`config.mk`:
```
export PLATFORM = asap7
export DESIGN_NAME = blinker
export DESIGN_NICKNAME = d
export VERILOG_FILES = /design/src/rtl/blinker_pkg.sv /design/src/rtl/blinker_tick.sv /design/src/rtl/blinker.sv
export SDC_FILE = /design/constraint.sdc
export NUM_CORES = 1
export LEC_CHECK = 0
export BUFFER_PORTS_ARGS = -buffer_cell BUFx2_ASAP7_75t_R
export CAP_MARGIN = 10
export CORE_MARGIN = 1
export CORE_UTILIZATION = 25
export CORNER = BC
export CTS_BUF_LIST = BUFx8_ASAP7_75t_R
export CTS_CLUSTER_SIZE = 14
export DETAILED_ROUTE_END_ITERATION = 10
export PLACE_DENSITY_LB_ADDON = 0.2
export SETUP_SLACK_MARGIN = 2.0
export SYNTH_ARGS = -nofsm -noshare
export SYNTH_HDL_FRONTEND = slang
export SYNTH_SLANG_ARGS = --single-unit
```
`constraint.sdc`:
```
# times in ps, capacitances in fF
create_clock -name clk -period 180 [get_ports clk]
set_input_delay 9 -clock clk [delete_from_list [all_inputs] [get_ports clk]]
set_output_delay 9 -clock clk [all_outputs]
set_load 0.5 [all_outputs]
```
`src/rtl/blinker_pkg.sv`:
```
// Shared constants and elaboration helpers for the blinker square-wave generator.
package blinker_pkg;

    localparam int C_OUT_W = 12;

    // Half-period in clock cycles; 64-bit so 100 MHz x long periods cannot overflow.
    function automatic longint unsigned half_cycles(input longint unsigned clkFrq,
                                                    input longint unsigned periodMs);
        return (clkFrq * periodMs) / 64'd2000;
    endfunction

    function automatic int cnt_width(input longint unsigned half);
        int w;
        w = $clog2(half);
        return (w < 1) ? 1 : w;
    endfunction

endpackage

```
`src/rtl/blinker_tick.sv`:
```
// Half-period counter: emits a one-cycle tick on the last cycle of every C_HALF-cycle span.
module blinker_tick
    import blinker_pkg::*;
#(
    parameter longint unsigned C_HALF = 1
) (
    input  logic clk,
    input  logic rstb,
    output logic tick
);

    localparam int                 C_CNT_W = cnt_width(C_HALF);
    localparam logic [C_CNT_W-1:0] C_LAST  = C_CNT_W'(C_HALF - 64'd1);

    logic [C_CNT_W-1:0] rCnt;

    assign tick = (rCnt == C_LAST);

    always_ff @(posedge clk) begin
        if (!rstb) begin
            rCnt <= '0;
        end else if (tick) begin
            rCnt <= '0;
        end else begin
            rCnt <= rCnt + 1'b1;
        end
    end

endmodule

```
`src/rtl/blinker.sv`:
```
// 50% duty-cycle blink of C_PERIOD ms, replicated onto the 12-bit lamp bus.
module blinker
    import blinker_pkg::*;
#(
    parameter int C_CLK_FRQ = 100000000,
    parameter int C_PERIOD  = 1
) (
    input  logic               clk,
    input  logic               rstb,
    output logic [C_OUT_W-1:0] out
);

    localparam longint unsigned C_HALF = half_cycles(64'(C_CLK_FRQ), 64'(C_PERIOD));

    generate
        if (C_HALF < 64'd1) begin : gBadHalf
            $error("blinker: C_CLK_FRQ * C_PERIOD too small, half-period rounds to zero cycles");
        end
    endgenerate

    logic tick;
    logic rWave;

    blinker_tick #(
        .C_HALF(C_HALF)
    ) uTick (
        .clk (clk),
        .rstb(rstb),
        .tick(tick)
    );

    always_ff @(posedge clk) begin
        if (!rstb) begin
            rWave <= 1'b0;
        end else if (tick) begin
            rWave <= ~rWave;
        end
    end

    // Driven only from the wave register, so no input reaches the lamps combinationally.
    assign out = {C_OUT_W{rWave}};

endmodule

```
After elaboration in Yosys (flattened, before gate mapping)
Cells that the tools add are included.
- add/sub/neg operators: 1
- equality and inequality tests: 1
- bitwise operators: 2
- reduce and logical (&&, ||, !) cells: 1
- operators by type and width (kind ; number):
    adder 16 x 1 -> 16 bit (second input constant) ; 1
    == test 16 bit (second input constant) ; 1
    NOT 1 bit ; 2
    OR reduction 2 bit ; 1
- flip-flop bits (word level): 17
- input bits: 2
- output and inout port bits: 12
- word-level logic and storage cells: 7

Depth between registers and ports, before layout
Gate-level depths: netlist of the first run.
- word-level depth: 2
- mapped depth: 6
- mapped depth without buffers: 4

By module
Synthesis of the first run repeated with hierarchy kept, for this count alone.
- cells, all modules: 92
- area total of the unflattened synthesis: 12.058 um^2
- modules (own cells, without submodules) (module ; instances ; cells each ; area an instance (um^2) ; seq. area each (um^2)):
    blinker_tick ; 1 ; 76 ; 10.527 ; 4.666
    blinker ; 1 ; 16 ; 1.531 ; 0.292

Least setup slack after synthesis of the first run
No wires, ideal clock.
- path type: register -> register
- start point: register uTick.rCnt[0]
- end point: register uTick.rCnt[15]
- library setup time: 15.2 ps
- data arrival time: 162.2 ps
- data required time: 164.8 ps
- slack: 2.6 ps
- stages on the path, launching flop included: 7
- path buffers: 2
- clock period less this slack: 177.4 ps
- path through: DFFHQNx1 OR4x1 BUFx3 OR3x1 BUFx2 OAI21x1 AND3x2
- cells in the longest elaborated chain, start to end: 2
- elaborated cells between the ends (all ways): 3
- classes of those cells: 1 x add/sub; 1 x eq/ne; 1 x reduce/logical
- RTL lines (item ; line ; RTL):
    from (decl) ; blinker_tick.sv:15 ; logic [C_CNT_W-1:0] rCnt;
    from (signal assigned) ; blinker_tick.sv:25 ; rCnt <= rCnt + 1'b1;
    branches (longest 2 deep; another with adder 16 x 1 -> 16 bit) ; - ;
Parallel ways; which one is timed is not known.
A chain may end at the register's enable or synchronous reset.

Final worst setup path of the first run
- start point: register uTick.rCnt[1]
- end point: register uTick.rCnt[4]
The elaborated chain is that of the path after synthesis.

==> metrics.txt, run 1 <==
# TYPE chip_impl_metric gauge
chip_impl_metric{name="dr.pass1.iters",unit=""} 2
chip_impl_metric{name="ant_nets",unit=""} 0
chip_impl_metric{name="grt_overflow",unit=""} 0
chip_impl_metric{name="syn_to_final_growth",unit="%"} 28.1
chip_impl_info{name="min_path_type",value="in -> reg"} 1
chip_impl_metric{name="htreeDepth",unit=""} 1
chip_impl_metric{name="worstHoldPathCells",unit=""} 3
chip_impl_info{name="critical_path.startpoint_type",value="flop"} 1
chip_impl_metric{name="finalSetupViolations",unit=""} 0
chip_impl_metric{name="fin_setup_tns",unit="ps"} 0
chip_impl_info{name="cts_tree",value="done"} 1
chip_impl_metric{name="maximum_ir_drop_on_the_vdd_rail",unit="mV"} 3.90
chip_impl_metric{name="post_synth.cell_area_avg",unit="µm²"} 0.130
chip_impl_metric{name="drcViolationCount",unit=""} 0
chip_impl_metric{name="synthCells",unit=""} 92
chip_impl_metric{name="wl_m3",unit="µm"} 93
chip_impl_metric{name="synth.ff_latch_count",unit=""} 17
chip_impl_metric{name="reg2reg_depth",unit=""} 5
chip_impl_metric{name="layout-drive-gt1-share",unit=""} 0.441
chip_impl_info{name="min_to",value="uTick.rCnt[2]"} 1
chip_impl_metric{name="critical_path.max_stage_delay",unit="ps"} 41
chip_impl_metric{name="clkPwrFrac",unit=""} 0.435
chip_impl_metric{name="max_freq",unit="MHz"} 5800
chip_impl_metric{name="clock_sinks",unit=""} 17
chip_impl_metric{name="sw_frac_of_total",unit=""} 0.197
chip_impl_metric{name="routabilityCongestion",unit=""} 0.487
chip_impl_info{name="dominant_combinational_cell_family_by_area_after_synthesis",value="simple AND/OR/NAND/NOR gates"} 1
chip_impl_metric{name="dr.first_iter.drc_count",unit=""} 22
chip_impl_metric{name="timing.critical_path.fanout_max",unit=""} 9
chip_impl_metric{name="routed-via-count",unit=""} 808
chip_impl_metric{name="diodes",unit=""} 0
chip_impl_metric{name="cts_inserted_buffers",unit=""} 3
chip_impl_info{name="status",value="completed"} 1
chip_impl_metric{name="tightest_slew",unit="ps"} 48.8
chip_impl_metric{name="timing_max_transition_violations_final",unit=""} 0
chip_impl_info{name="largest_delay_contributor_family_on_the_critical_path",value="simple AND/OR/NAND/NOR gates"} 1
chip_impl_metric{name="buffer_ports.inserted",unit=""} 13
chip_impl_metric{name="reg2reg_setup_slack",unit="ps"} 8
chip_impl_metric{name="share_comb_of_total_power",unit=""} 0.056
chip_impl_metric{name="finalWorstPathRequiredPeriod",unit="ps"} 172
chip_impl_metric{name="yosys_warnings",unit=""} 1
chip_impl_metric{name="wl_per_cell",unit="µm"} 1.27
chip_impl_info{name="reg2reg_to",value="uTick.rCnt[4]"} 1
chip_impl_info{name="critical_path.reg2reg.startpoint",value="uTick.rCnt[1]"} 1
chip_impl_metric{name="grt_max_degree",unit=""} 13
chip_impl_metric{name="yosys.area_share.adder",unit=""} 0
chip_impl_info{name="worst_hold_path_startpoint",value="rstb"} 1
chip_impl_metric{name="postSynthNetCount",unit=""} 94
chip_impl_metric{name="synth_largest_type_area_fraction",unit=""} 0.414
chip_impl_metric{name="drt_wl_total",unit="µm"} 204
chip_impl_metric{name="yosys.cell_types.count",unit=""} 20
chip_impl_metric{name="core",unit="µm²"} 46.3
chip_impl_metric{name="hpwlAfterDp",unit="µm"} 161
chip_impl_metric{name="rows",unit=""} 25
chip_impl_info{name="path_cells",value="OR3x1 -> OR5x1 -> OA21x2 -> BUFx6f -> AND2x4"} 1
chip_impl_metric{name="drv.max_cap_violation_count",unit=""} 0
chip_impl_metric{name="synth_compound_area_frac",unit=""} 0.0962
chip_impl_metric{name="syn-cell-area",unit="µm²"} 12.0
chip_impl_info{name="synthTopCellsByArea",value="DFFHQNx1 (41%), BUFx2 (7.9%), NAND2x1 (7.3%)"} 1
chip_impl_metric{name="final_critical_path_share_of_the_clock_period",unit=""} 0.957
chip_impl_metric{name="fin_nets",unit=""} 114
chip_impl_metric{name="grt_util_all_layers",unit=""} 0.0339
chip_impl_info{name="clk_root_buffer_cell",value="BUFx8"} 1
chip_impl_metric{name="timing.critical_path.arrival",unit="ps"} 202
chip_impl_metric{name="switching_power",unit="µW"} 57.0
chip_impl_info{name="synthDominantAreaCellType",value="DFFHQNx1"} 1
chip_impl_metric{name="route.detailed.vias_per_inst",unit=""} 5.02
chip_impl_metric{name="die_width",unit="µm"} 8.92
chip_impl_metric{name="worst_skew_pair.late_latency",unit="ps"} 33
chip_impl_metric{name="detail_route.wirelength.m2",unit="µm"} 91
chip_impl_metric{name="share_of_synthesized_area_occupied_by_flip_flops_and_latches",unit=""} 0.414
chip_impl_metric{name="share_seq_of_total_power",unit=""} 0.509
chip_impl_metric{name="number_of_placed_i_o_pins",unit=""} 14
chip_impl_metric{name="starting_density_of_the_core",unit=""} 0.259
chip_impl_info{name="timing_worst_setup_path_type",value="reg -> reg"} 1
chip_impl_metric{name="power_density",unit="nW/µm²"} 18900
chip_impl_metric{name="yosys.area_share.simple",unit=""} 0.350
chip_impl_metric{name="first_pass_grt_wire_length",unit="µm"} 335
chip_impl_metric{name="totalPowerFinal",unit="µW"} 289
chip_impl_info{name="crit_path_top_delay_cell",value="DFFHQNx1"} 1
chip_impl_metric{name="timing.slew.headroom",unit=""} 0.847
chip_impl_metric{name="finalHoldViolations",unit=""} 0
chip_impl_metric{name="finalClockSkew",unit="ps"} 1.26
chip_impl_metric{name="synthXorXnorAreaFrac",unit=""} 0.0268
chip_impl_metric{name="worstPathRequired",unit="ps"} 209
chip_impl_info{name="endpoint_kind",value="flop"} 1
chip_impl_metric{name="m4_wirelength",unit="µm"} 16
chip_impl_metric{name="grt_pass1_vias",unit=""} 736
chip_impl_info{name="unrepaired_setup_endpoints_after_global_routing",value="false"} 1
chip_impl_metric{name="floorplan.die.height",unit="µm"} 8.92
chip_impl_metric{name="cts-root-to-sink-buffers",unit=""} 2
chip_impl_metric{name="cp_num_buf_inv",unit=""} 1
chip_impl_metric{name="design.die.area",unit="µm²"} 79.5
chip_impl_metric{name="internal_power",unit="µW"} 232
chip_impl_metric{name="p_leak",unit="µW"} 0.0106
chip_impl_metric{name="clk_pin_slew_worst_paths",unit="ps"} 11
==> timing repair <==
action / CTS / global route
hold endpoints to repair: 2 / 0
endpoints found under the setup margin: 0 / 3
setup buffers: 0 / 1
hold buffers: 2 / 0
gates resized for setup: 0 / 0
==> worst max path at each step <==
stage | from | slack (ps) | cells after the start | to
global placement | uTick.rCnt[2] | 7 | 4 | uTick.rCnt[9]
global route | uTick.rCnt[1] | 3 | 5 | uTick.rCnt[4]
CTS | uTick.rCnt[2] | 6 | 5 | uTick.rCnt[4]
detailed placement | uTick.rCnt[2] | 6 | 4 | uTick.rCnt[13]
finish | uTick.rCnt[1] | 8 | 5 | uTick.rCnt[4]
floorplan | uTick.rCnt[0] | 3 | 6 | uTick.rCnt[15]
==> cells in the final DEF (no fill, tap or decap) <==
cell and count:
OR5x1 3, OAI21x1 6, BUFx8 3, AND3x1 9, OA21x2 1, BUFx2 15
NAND2x1 10, DFFHQNx1 17, OR3x4 1, BUFx6f 2, AND3x2 2, XNOR2x2 1
OR3x1 8, OA211x2 3, XOR2x2 1, AND2x2 1, OR4x1 4, OR2x2 4
BUFx3 13, INVx1 5, AND2x4 2
==> cells in the mapped netlist <==
cell       n
AND2x2     1
AND2x4     2
AND3x1     9
AND3x2     2
BUFx2     13
BUFx3      1
BUFx6f     1
DFFHQNx1  17
INVx1      4
NAND2x1   10
OA211x2    3
OA21x2     1
OAI21x1    6
OR2x2      4
OR3x1      8
OR3x4      1
OR4x1      4
OR5x1      3
XNOR2x2    1
XOR2x2     1
==> per-layer routing <==
layer	track usage	up-vias	part of all wire
M5	0.00659	0	0.0098
M4	0.0199	3	0.078
M1	-	344	-
M7	0	-	0
M6	0	0	0
M2	0.0756	431	0.45
M3	0.0629	30	0.46
==> cell families after synthesis <==
kind of cell	count (synthesis)
AOI/OAI and AO/OA	10
xor gates and xnor gates	2
buffers and inverters	19
DFF	17
and+or+nand+nor	44
==> layout make-up <==
type | count | area (µm²)
Fill cell | 224 | 31.0
Multi-Input combinational cell | 56 | 5.66
Sequential cell | 17 | 4.96
Timing Repair Buffer | 30 | 2.52
Tap cell | 50 | 1.46
Clock buffer | 3 | 0.525
Inverter | 4 | 0.175
Clock inverter | 1 | 0.0437
==> tightest hold or removal path: stages <==
cell and delay [ps]:
BUFx2 11, BUFx2 14, AND3x1 11
==> power by group through the flow <==
stage | Sequential [µW] | Combinational (µW) | Clock, µW
final | 147 | 16.1 | 126
after global routing | 147 | 16.7 | 133
after CTS | 147 | 15.4 | 128
after detailed placement | 152 | 14.3 | 0
after global placement | 152 | 14.2 | 0
after floorplan | 152 | 9.44 | 0
==> registers in the layout, indices dropped and copies added, names as in the netlist <==
signal / count
rWave: 1
uTick.rCnt: 16
==> per-stage QoR <==
stage	utilization	hold WS (ps)	instances	cell area, µm²	setup slack [ps]
floorplan	-	8.46	92	12.0	2.57
global placement	0.314	23.7	154	14.5	7.16
detailed placement	0.314	23.8	154	14.5	6.30
CTS	0.329	0.168	160	15.3	5.81
global route	0.331	0.443	161	15.3	2.58
finish	0.331	0.419	161	15.3	7.66
(Power assumes the default switching activity.)
==> run 2, diff against run 1 <==
CTS_BUF_LIST = BUFx16f_ASAP7_75t_R   (was BUFx8_ASAP7_75t_R)
==> run 2 against run 1 <==
First-iteration DRC count decreased by 36%. Cell count decreased by 0.62%. Non-clock buffer count decreased by 1. Worst hold slack improved by 5.9 ps. Largest power group is now clock. Maximum frequency increased by 0.72%.
==> metrics.txt, run 2 (synthesis gave the netlist of run 1 again) <==
# TYPE chip_impl_metric gauge
chip_impl_info{name="clk_root_buffer_cell",value="BUFx16f"} 1
chip_impl_metric{name="cts_resized",unit=""} 0
chip_impl_metric{name="finalClockSkew",unit="ps"} 1.30
chip_impl_metric{name="htreeDepth",unit=""} 1
chip_impl_metric{name="dr.first_iter.drc_count",unit=""} 14
chip_impl_metric{name="syn_to_final_growth",unit="%"} 31.2
chip_impl_metric{name="grt_util_all_layers",unit=""} 0.0343
chip_impl_metric{name="power_density",unit="nW/µm²"} 24100
chip_impl_metric{name="routed-via-count",unit=""} 805
chip_impl_info{name="min_to",value="rWave"} 1
chip_impl_metric{name="finalWorstPathRequiredPeriod",unit="ps"} 171
chip_impl_metric{name="tightest_slew",unit="ps"} 48.8
chip_impl_info{name="largest_delay_contributor_family_on_the_critical_path",value="simple AND/OR/NAND/NOR gates"} 1
chip_impl_metric{name="reg2reg_depth",unit=""} 5
chip_impl_metric{name="timing.critical_path.fanout_max",unit=""} 9
chip_impl_metric{name="cts_inserted_buffers",unit=""} 3
chip_impl_metric{name="worstHoldPathCells",unit=""} 3
chip_impl_metric{name="core",unit="µm²"} 46.3
chip_impl_metric{name="final_critical_path_share_of_the_clock_period",unit=""} 0.951
chip_impl_metric{name="reg2reg_setup_slack",unit="ps"} 9
chip_impl_metric{name="design.die.area",unit="µm²"} 79.5
chip_impl_metric{name="routabilityCongestion",unit=""} 0.487
chip_impl_metric{name="cp_num_buf_inv",unit=""} 1
chip_impl_metric{name="floorplan.die.height",unit="µm"} 8.92
chip_impl_metric{name="largest_register_ff_count",unit=""} 16
chip_impl_info{name="worst_hold_path_startpoint",value="rstb"} 1
chip_impl_metric{name="starting_density_of_the_core",unit=""} 0.259
chip_impl_metric{name="finalSetupViolations",unit=""} 0
chip_impl_metric{name="drcViolationCount",unit=""} 0
chip_impl_metric{name="fin_setup_tns",unit="ps"} 0
chip_impl_metric{name="diodes",unit=""} 0
chip_impl_metric{name="clk_pin_slew_worst_paths",unit="ps"} 7
chip_impl_metric{name="fin_nets",unit=""} 113
chip_impl_info{name="reg2reg_to",value="uTick.rCnt[4]"} 1
chip_impl_metric{name="maximum_ir_drop_on_the_vdd_rail",unit="mV"} 6.17
chip_impl_info{name="critical_path.reg2reg.startpoint",value="uTick.rCnt[1]"} 1
chip_impl_metric{name="wl_per_cell",unit="µm"} 1.28
chip_impl_info{name="min_path_type",value="in -> reg"} 1
chip_impl_metric{name="route.detailed.vias_per_inst",unit=""} 5.03
chip_impl_metric{name="holdWs",unit="ps"} 6.32
chip_impl_metric{name="p_leak",unit="µW"} 0.0110
chip_impl_metric{name="timing_max_transition_violations_final",unit=""} 0
chip_impl_info{name="cts_tree",value="done"} 1
chip_impl_metric{name="drt_wl_total",unit="µm"} 205
chip_impl_metric{name="hpwlAfterDp",unit="µm"} 161
chip_impl_metric{name="clock_sinks",unit=""} 17
chip_impl_metric{name="share_comb_of_total_power",unit=""} 0.041
chip_impl_metric{name="drv.max_cap_violation_count",unit=""} 0
chip_impl_info{name="unrepaired_setup_endpoints_after_global_routing",value="false"} 1
chip_impl_info{name="status",value="completed"} 1
chip_impl_metric{name="layout-drive-gt1-share",unit=""} 0.436
chip_impl_metric{name="max_freq",unit="MHz"} 5840
chip_impl_metric{name="rows",unit=""} 25
chip_impl_metric{name="grt_pass1_vias",unit=""} 743
chip_impl_metric{name="critical_path.max_stage_delay",unit="ps"} 40
chip_impl_info{name="endpoint_kind",value="flop"} 1
chip_impl_info{name="critical_path.startpoint_type",value="flop"} 1
chip_impl_metric{name="timing.slew.headroom",unit=""} 0.847
chip_impl_metric{name="clkPwrFrac",unit=""} 0.566
chip_impl_metric{name="dr.pass1.iters",unit=""} 2
chip_impl_info{name="final_cell_mix",value="DFFHQNx1 (17), BUFx2 (14), BUFx3 (13)"} 1
chip_impl_metric{name="first_pass_grt_wire_length",unit="µm"} 340
chip_impl_info{name="path_cells",value="OR3x1 -> OR5x1 -> OA21x2 -> BUFx6f -> AND2x4"} 1
chip_impl_metric{name="filler_cell_count",unit=""} 221
chip_impl_info{name="biggestRegsByFlops",value="uTick.rCnt: 16 flops, rWave: 1 flops"} 1
chip_impl_metric{name="ant_nets",unit=""} 0
chip_impl_info{name="top_register",value="uTick.rCnt"} 1
chip_impl_metric{name="share_seq_of_total_power",unit=""} 0.393
chip_impl_metric{name="grt_overflow",unit=""} 0
chip_impl_metric{name="finalHoldViolations",unit=""} 0
chip_impl_info{name="crit_path_top_delay_cell",value="DFFHQNx1"} 1
chip_impl_metric{name="grt_max_degree",unit=""} 13
chip_impl_metric{name="sw_frac_of_total",unit=""} 0.182
chip_impl_metric{name="buffer_ports.inserted",unit=""} 13
chip_impl_info{name="timing_worst_setup_path_type",value="reg -> reg"} 1
chip_impl_metric{name="cts-root-to-sink-buffers",unit=""} 2
chip_impl_metric{name="die_width",unit="µm"} 8.92
chip_impl_metric{name="timing.critical_path.arrival",unit="ps"} 194
chip_impl_metric{name="worst_skew_pair.late_latency",unit="ps"} 28
chip_impl_metric{name="internal_power",unit="µW"} 309
chip_impl_metric{name="worstPathRequired",unit="ps"} 203
chip_impl_metric{name="switching_power",unit="µW"} 68.7
chip_impl_metric{name="number_of_placed_i_o_pins",unit=""} 14
chip_impl_info{name="mostFrequentLayoutCell",value="DFFHQNx1"} 1
-- run 2: area by class of cell --
type	instances	area, µm²	area share
clock inverters	1	0.0437	0.00279
well taps	50	1.46	0.0929
repair buffers	29	2.45	0.156
flip-flops and latches	17	4.96	0.316
clock buffers	3	0.962	0.0613
inverters	4	0.175	0.0111
multi-input cells	56	5.66	0.360
-- run 2: worst register-to-register path: cells and delay by family (launching register included) --
kind            cells  stage delay [ps]
simple gates        3               81
flops               1               40
compound gates      1               27
buf+inv             1               19
-- run 2: worst max-delay path by stage --
stage                endpoint  cells past startpoint          start  slack (ps)
6_report        uTick.rCnt[4]                      5  uTick.rCnt[1]           9
5_1_grt         uTick.rCnt[4]                      5  uTick.rCnt[1]           3
4_1_cts         uTick.rCnt[4]                      5  uTick.rCnt[2]           6
3_5_place_dp   uTick.rCnt[13]                      4  uTick.rCnt[2]           6
3_3_place_gp    uTick.rCnt[9]                      4  uTick.rCnt[2]           7
2_1_floorplan  uTick.rCnt[15]                      6  uTick.rCnt[0]           3
-- run 2: stage by stage --
step                      setup slack [ps]  power (µW)  instance area [µm²]  std cells  utilization
final                                 8.90         378                 15.7        160        0.339
after CTS                             6.45         379                 15.6        159        0.337
after floorplan                       2.57         162                 12.0         92            -
after global placement                7.16         166                 14.5        154        0.314
after global routing                  3.24         385                 15.7        160        0.339
after detailed placement              6.30         166                 14.5        154        0.314
-- run 2: what timing repair did --
action	CTS	global route
setup buffers	0	1
endpoints found under the hold margin	2	0
hold buffers	1	0
setup endpoints to repair	0	3
-- run 2: per-layer routing --
metal | part of all wire | routed length (µm) | GRT usage
M6 | 0 | 0 | 0
M3 | 0.46 | 94 | 0.0641
M7 | 0 | 0 | 0
M5 | 0.0098 | 2 | 0.00659
M4 | 0.078 | 16 | 0.0199
M2 | 0.45 | 92 | 0.0765
-- run 2: power by group through the flow --
stage	clock, µW	sequential (µW)	combinational (µW)
2_1_floorplan	0	152	9.44
3_3_place_gp	0	152	14.2
3_5_place_dp	0	152	14.3
4_1_cts	215	149	14.9
5_1_grt	220	148	16.2
6_report	214	148	15.6
==> run 3, diff against run 2 <==
==> constraint.sdc (replaced) <==
# times in ps, capacitances in fF
create_clock -name clk -period 180 [get_ports clk]
set_input_delay 36 -clock clk [delete_from_list [all_inputs] [get_ports clk]]
set_output_delay 36 -clock clk [all_outputs]
set_load 0.5 [all_outputs]
==> run 3 against run 2 <==
Clock-buffer cell count is the same. Register-to-register slack hardly changed. Critical path depth is the same. Cell count shrank 0.63%. Sequential share of layout area up 0.15 points. First-iteration DRC count did not move. Largest cell class unchanged. Largest power group unchanged. Highest routed layer unchanged.
==> metrics.txt, run 3 (synthesis gave the netlist of run 1 again) <==
# TYPE chip_impl_metric gauge
chip_impl_metric{name="fin_setup_tns",unit="ps"} 0
chip_impl_metric{name="diodes",unit=""} 0
chip_impl_metric{name="power_density",unit="nW/µm²"} 24200
chip_impl_metric{name="number_of_placed_i_o_pins",unit=""} 14
chip_impl_metric{name="dr.first_iter.drc_count",unit=""} 14
chip_impl_metric{name="sw_frac_of_total",unit=""} 0.181
chip_impl_metric{name="buffer_ports.inserted",unit=""} 13
chip_impl_metric{name="setup_slack",unit="ps"} 8.90
chip_impl_metric{name="design.die.area",unit="µm²"} 79.5
chip_impl_metric{name="grt_pass1_vias",unit=""} 735
chip_impl_metric{name="drcViolationCount",unit=""} 0
chip_impl_metric{name="worstPathRequired",unit="ps"} 203
chip_impl_metric{name="switching_power",unit="µW"} 68.5
chip_impl_metric{name="finalSetupViolations",unit=""} 0
chip_impl_metric{name="clkPwrFrac",unit=""} 0.567
chip_impl_metric{name="die_width",unit="µm"} 8.92
chip_impl_metric{name="fin_cells",unit=""} 159
chip_impl_metric{name="share_comb_of_total_power",unit=""} 0.040
chip_impl_metric{name="syn_to_final_growth",unit="%"} 30.6
chip_impl_metric{name="fin_nets",unit=""} 112
chip_impl_metric{name="m4_wirelength",unit="µm"} 16
chip_impl_metric{name="finalHoldViolations",unit=""} 0
chip_impl_metric{name="max_freq",unit="MHz"} 5840
chip_impl_metric{name="timing_max_transition_violations_final",unit=""} 0
chip_impl_metric{name="cts-root-to-sink-buffers",unit=""} 2
chip_impl_metric{name="finalClockSkew",unit="ps"} 1.30
chip_impl_metric{name="clock_sinks",unit=""} 17
chip_impl_metric{name="routed-via-count",unit=""} 801
chip_impl_info{name="status",value="completed"} 1
chip_impl_metric{name="grt_overflow",unit=""} 0
chip_impl_info{name="endpoint_kind",value="flop"} 1
chip_impl_metric{name="first_pass_grt_wire_length",unit="µm"} 340
chip_impl_info{name="mostFrequentLayoutCell",value="DFFHQNx1"} 1
chip_impl_metric{name="htreeDepth",unit=""} 1
chip_impl_metric{name="worstHoldPathCells",unit=""} 2
chip_impl_metric{name="p_leak",unit="µW"} 0.0110
chip_impl_info{name="cts_tree",value="done"} 1
chip_impl_metric{name="core",unit="µm²"} 46.3
chip_impl_metric{name="tightest_slew",unit="ps"} 48.8
chip_impl_info{name="clk_root_buffer_cell",value="BUFx16f"} 1
chip_impl_metric{name="internal_power",unit="µW"} 309
chip_impl_metric{name="floorplan.die.height",unit="µm"} 8.92
chip_impl_metric{name="share_seq_of_total_power",unit=""} 0.393
chip_impl_info{name="critical_path.startpoint_type",value="flop"} 1
chip_impl_info{name="biggestRegsByFlops",value="uTick.rCnt: 16 flops, rWave: 1 flops"} 1
chip_impl_metric{name="cts_resized",unit=""} 0
chip_impl_info{name="min_path_type",value="in -> reg"} 1
chip_impl_metric{name="filler_cell_count",unit=""} 219
chip_impl_metric{name="routabilityCongestion",unit=""} 0.487
chip_impl_metric{name="layout-drive-gt1-share",unit=""} 0.431
chip_impl_metric{name="grt_util_all_layers",unit=""} 0.0343
chip_impl_metric{name="detail_route.wirelength.m2",unit="µm"} 92
chip_impl_metric{name="placed_instances",unit=""} 154
chip_impl_metric{name="timing.slew.headroom",unit=""} 0.847
chip_impl_metric{name="clk_pin_slew_worst_paths",unit="ps"} 7
chip_impl_metric{name="reg2reg_depth",unit=""} 5
chip_impl_info{name="final_cell_mix",value="DFFHQNx1 (17), BUFx2 (13), BUFx3 (13)"} 1
chip_impl_metric{name="drv.max_cap_violation_count",unit=""} 0
chip_impl_metric{name="final_critical_path_share_of_the_clock_period",unit=""} 0.951
chip_impl_metric{name="finalWorstPathRequiredPeriod",unit="ps"} 171
chip_impl_metric{name="drt_wl_total",unit="µm"} 205
chip_impl_metric{name="hpwlAfterDp",unit="µm"} 161
chip_impl_metric{name="wl_m3",unit="µm"} 93
chip_impl_metric{name="holdBufCountCts",unit=""} 0
chip_impl_metric{name="starting_density_of_the_core",unit=""} 0.259
chip_impl_metric{name="largest_register_ff_count",unit=""} 16
chip_impl_metric{name="timing.critical_path.fanout_max",unit=""} 9
chip_impl_info{name="unrepaired_setup_endpoints_after_global_routing",value="false"} 1
chip_impl_metric{name="rows",unit=""} 25
chip_impl_info{name="timing_worst_setup_path_type",value="reg -> reg"} 1
chip_impl_metric{name="route.detailed.vias_per_inst",unit=""} 5.04
chip_impl_metric{name="ant_nets",unit=""} 0
chip_impl_metric{name="timing.critical_path.arrival",unit="ps"} 194
chip_impl_info{name="top_register",value="uTick.rCnt"} 1
chip_impl_metric{name="holdWs",unit="ps"} 21.2
chip_impl_metric{name="worst_skew_pair.late_latency",unit="ps"} 28
chip_impl_metric{name="grt_max_degree",unit=""} 13
chip_impl_metric{name="post-place-ws",unit="ps"} 6.30
chip_impl_metric{name="wl_per_cell",unit="µm"} 1.29
chip_impl_metric{name="maximum_ir_drop_on_the_vdd_rail",unit="mV"} 6.17
chip_impl_metric{name="cts_inserted_buffers",unit=""} 3
chip_impl_metric{name="dr.pass1.iters",unit=""} 2
-- run 3: cell types whose count changed in the layout (fill, tap and decap cells not counted), sizes merged --
cell and change:
BUF -1
-- run 3: critical path, cell delays in order (launching register included) --
cell and delay, ps:
DFFHQNx1 40, OR3x1 28, OR5x1 36, OA21x2 27
BUFx6f 19, AND2x4 15
-- run 3: what timing repair did --
action	in CTS	in global routing
endpoints found under the hold margin	0	0
setup buffers	0	1
endpoints found under the setup margin	0	3
-- run 3: cell type report --
cell class	instances	area [µm²]	share of cell area
Timing Repair Buffer	28	2.38	0.152
Clock buffer	3	0.962	0.0616
Multi-Input combinational cell	56	5.66	0.362
Inverter	4	0.175	0.0112
Tap cell	50	1.46	0.0933
Sequential cell	17	4.96	0.317
Clock inverter	1	0.0437	0.00280
-- run 3: routing by layer --
layer  track usage  vias up  part of all wire
M1               -      340                 -
M2          0.0765      433              0.45
M3          0.0633       23              0.45
M4          0.0199        5             0.078
M5         0.00769        0             0.015
M6               0        0                 0
M7               0        -                 0
-- run 3: power groups by stage --
| stage | sequential, µW | clock (µW) | combinational (µW) |
|---|---|---|---|
| global placement | 152 | 0 | 14.2 |
| global route | 148 | 220 | 15.7 |
| finish | 148 | 214 | 15.1 |
| detailed placement | 152 | 0 | 14.3 |
| CTS | 149 | 215 | 14.4 |
| floorplan | 152 | 0 | 9.44 |
-- run 3: final timing paths --
check	from	to	slack, ps
max	uTick.rCnt[1]	uTick.rCnt[4]	9
max reg2reg	uTick.rCnt[1]	uTick.rCnt[4]	9
min	rstb	rWave	21
min reg2reg	rWave	rWave	48
-- run 3: through the flow --
stage	total power, µW	cell area, µm²	util
finish	378	15.6	0.338
global route	385	15.6	0.338
CTS	378	15.5	0.336
detailed placement	166	14.5	0.314
global placement	166	14.5	0.314
floorplan	162	12.0	-
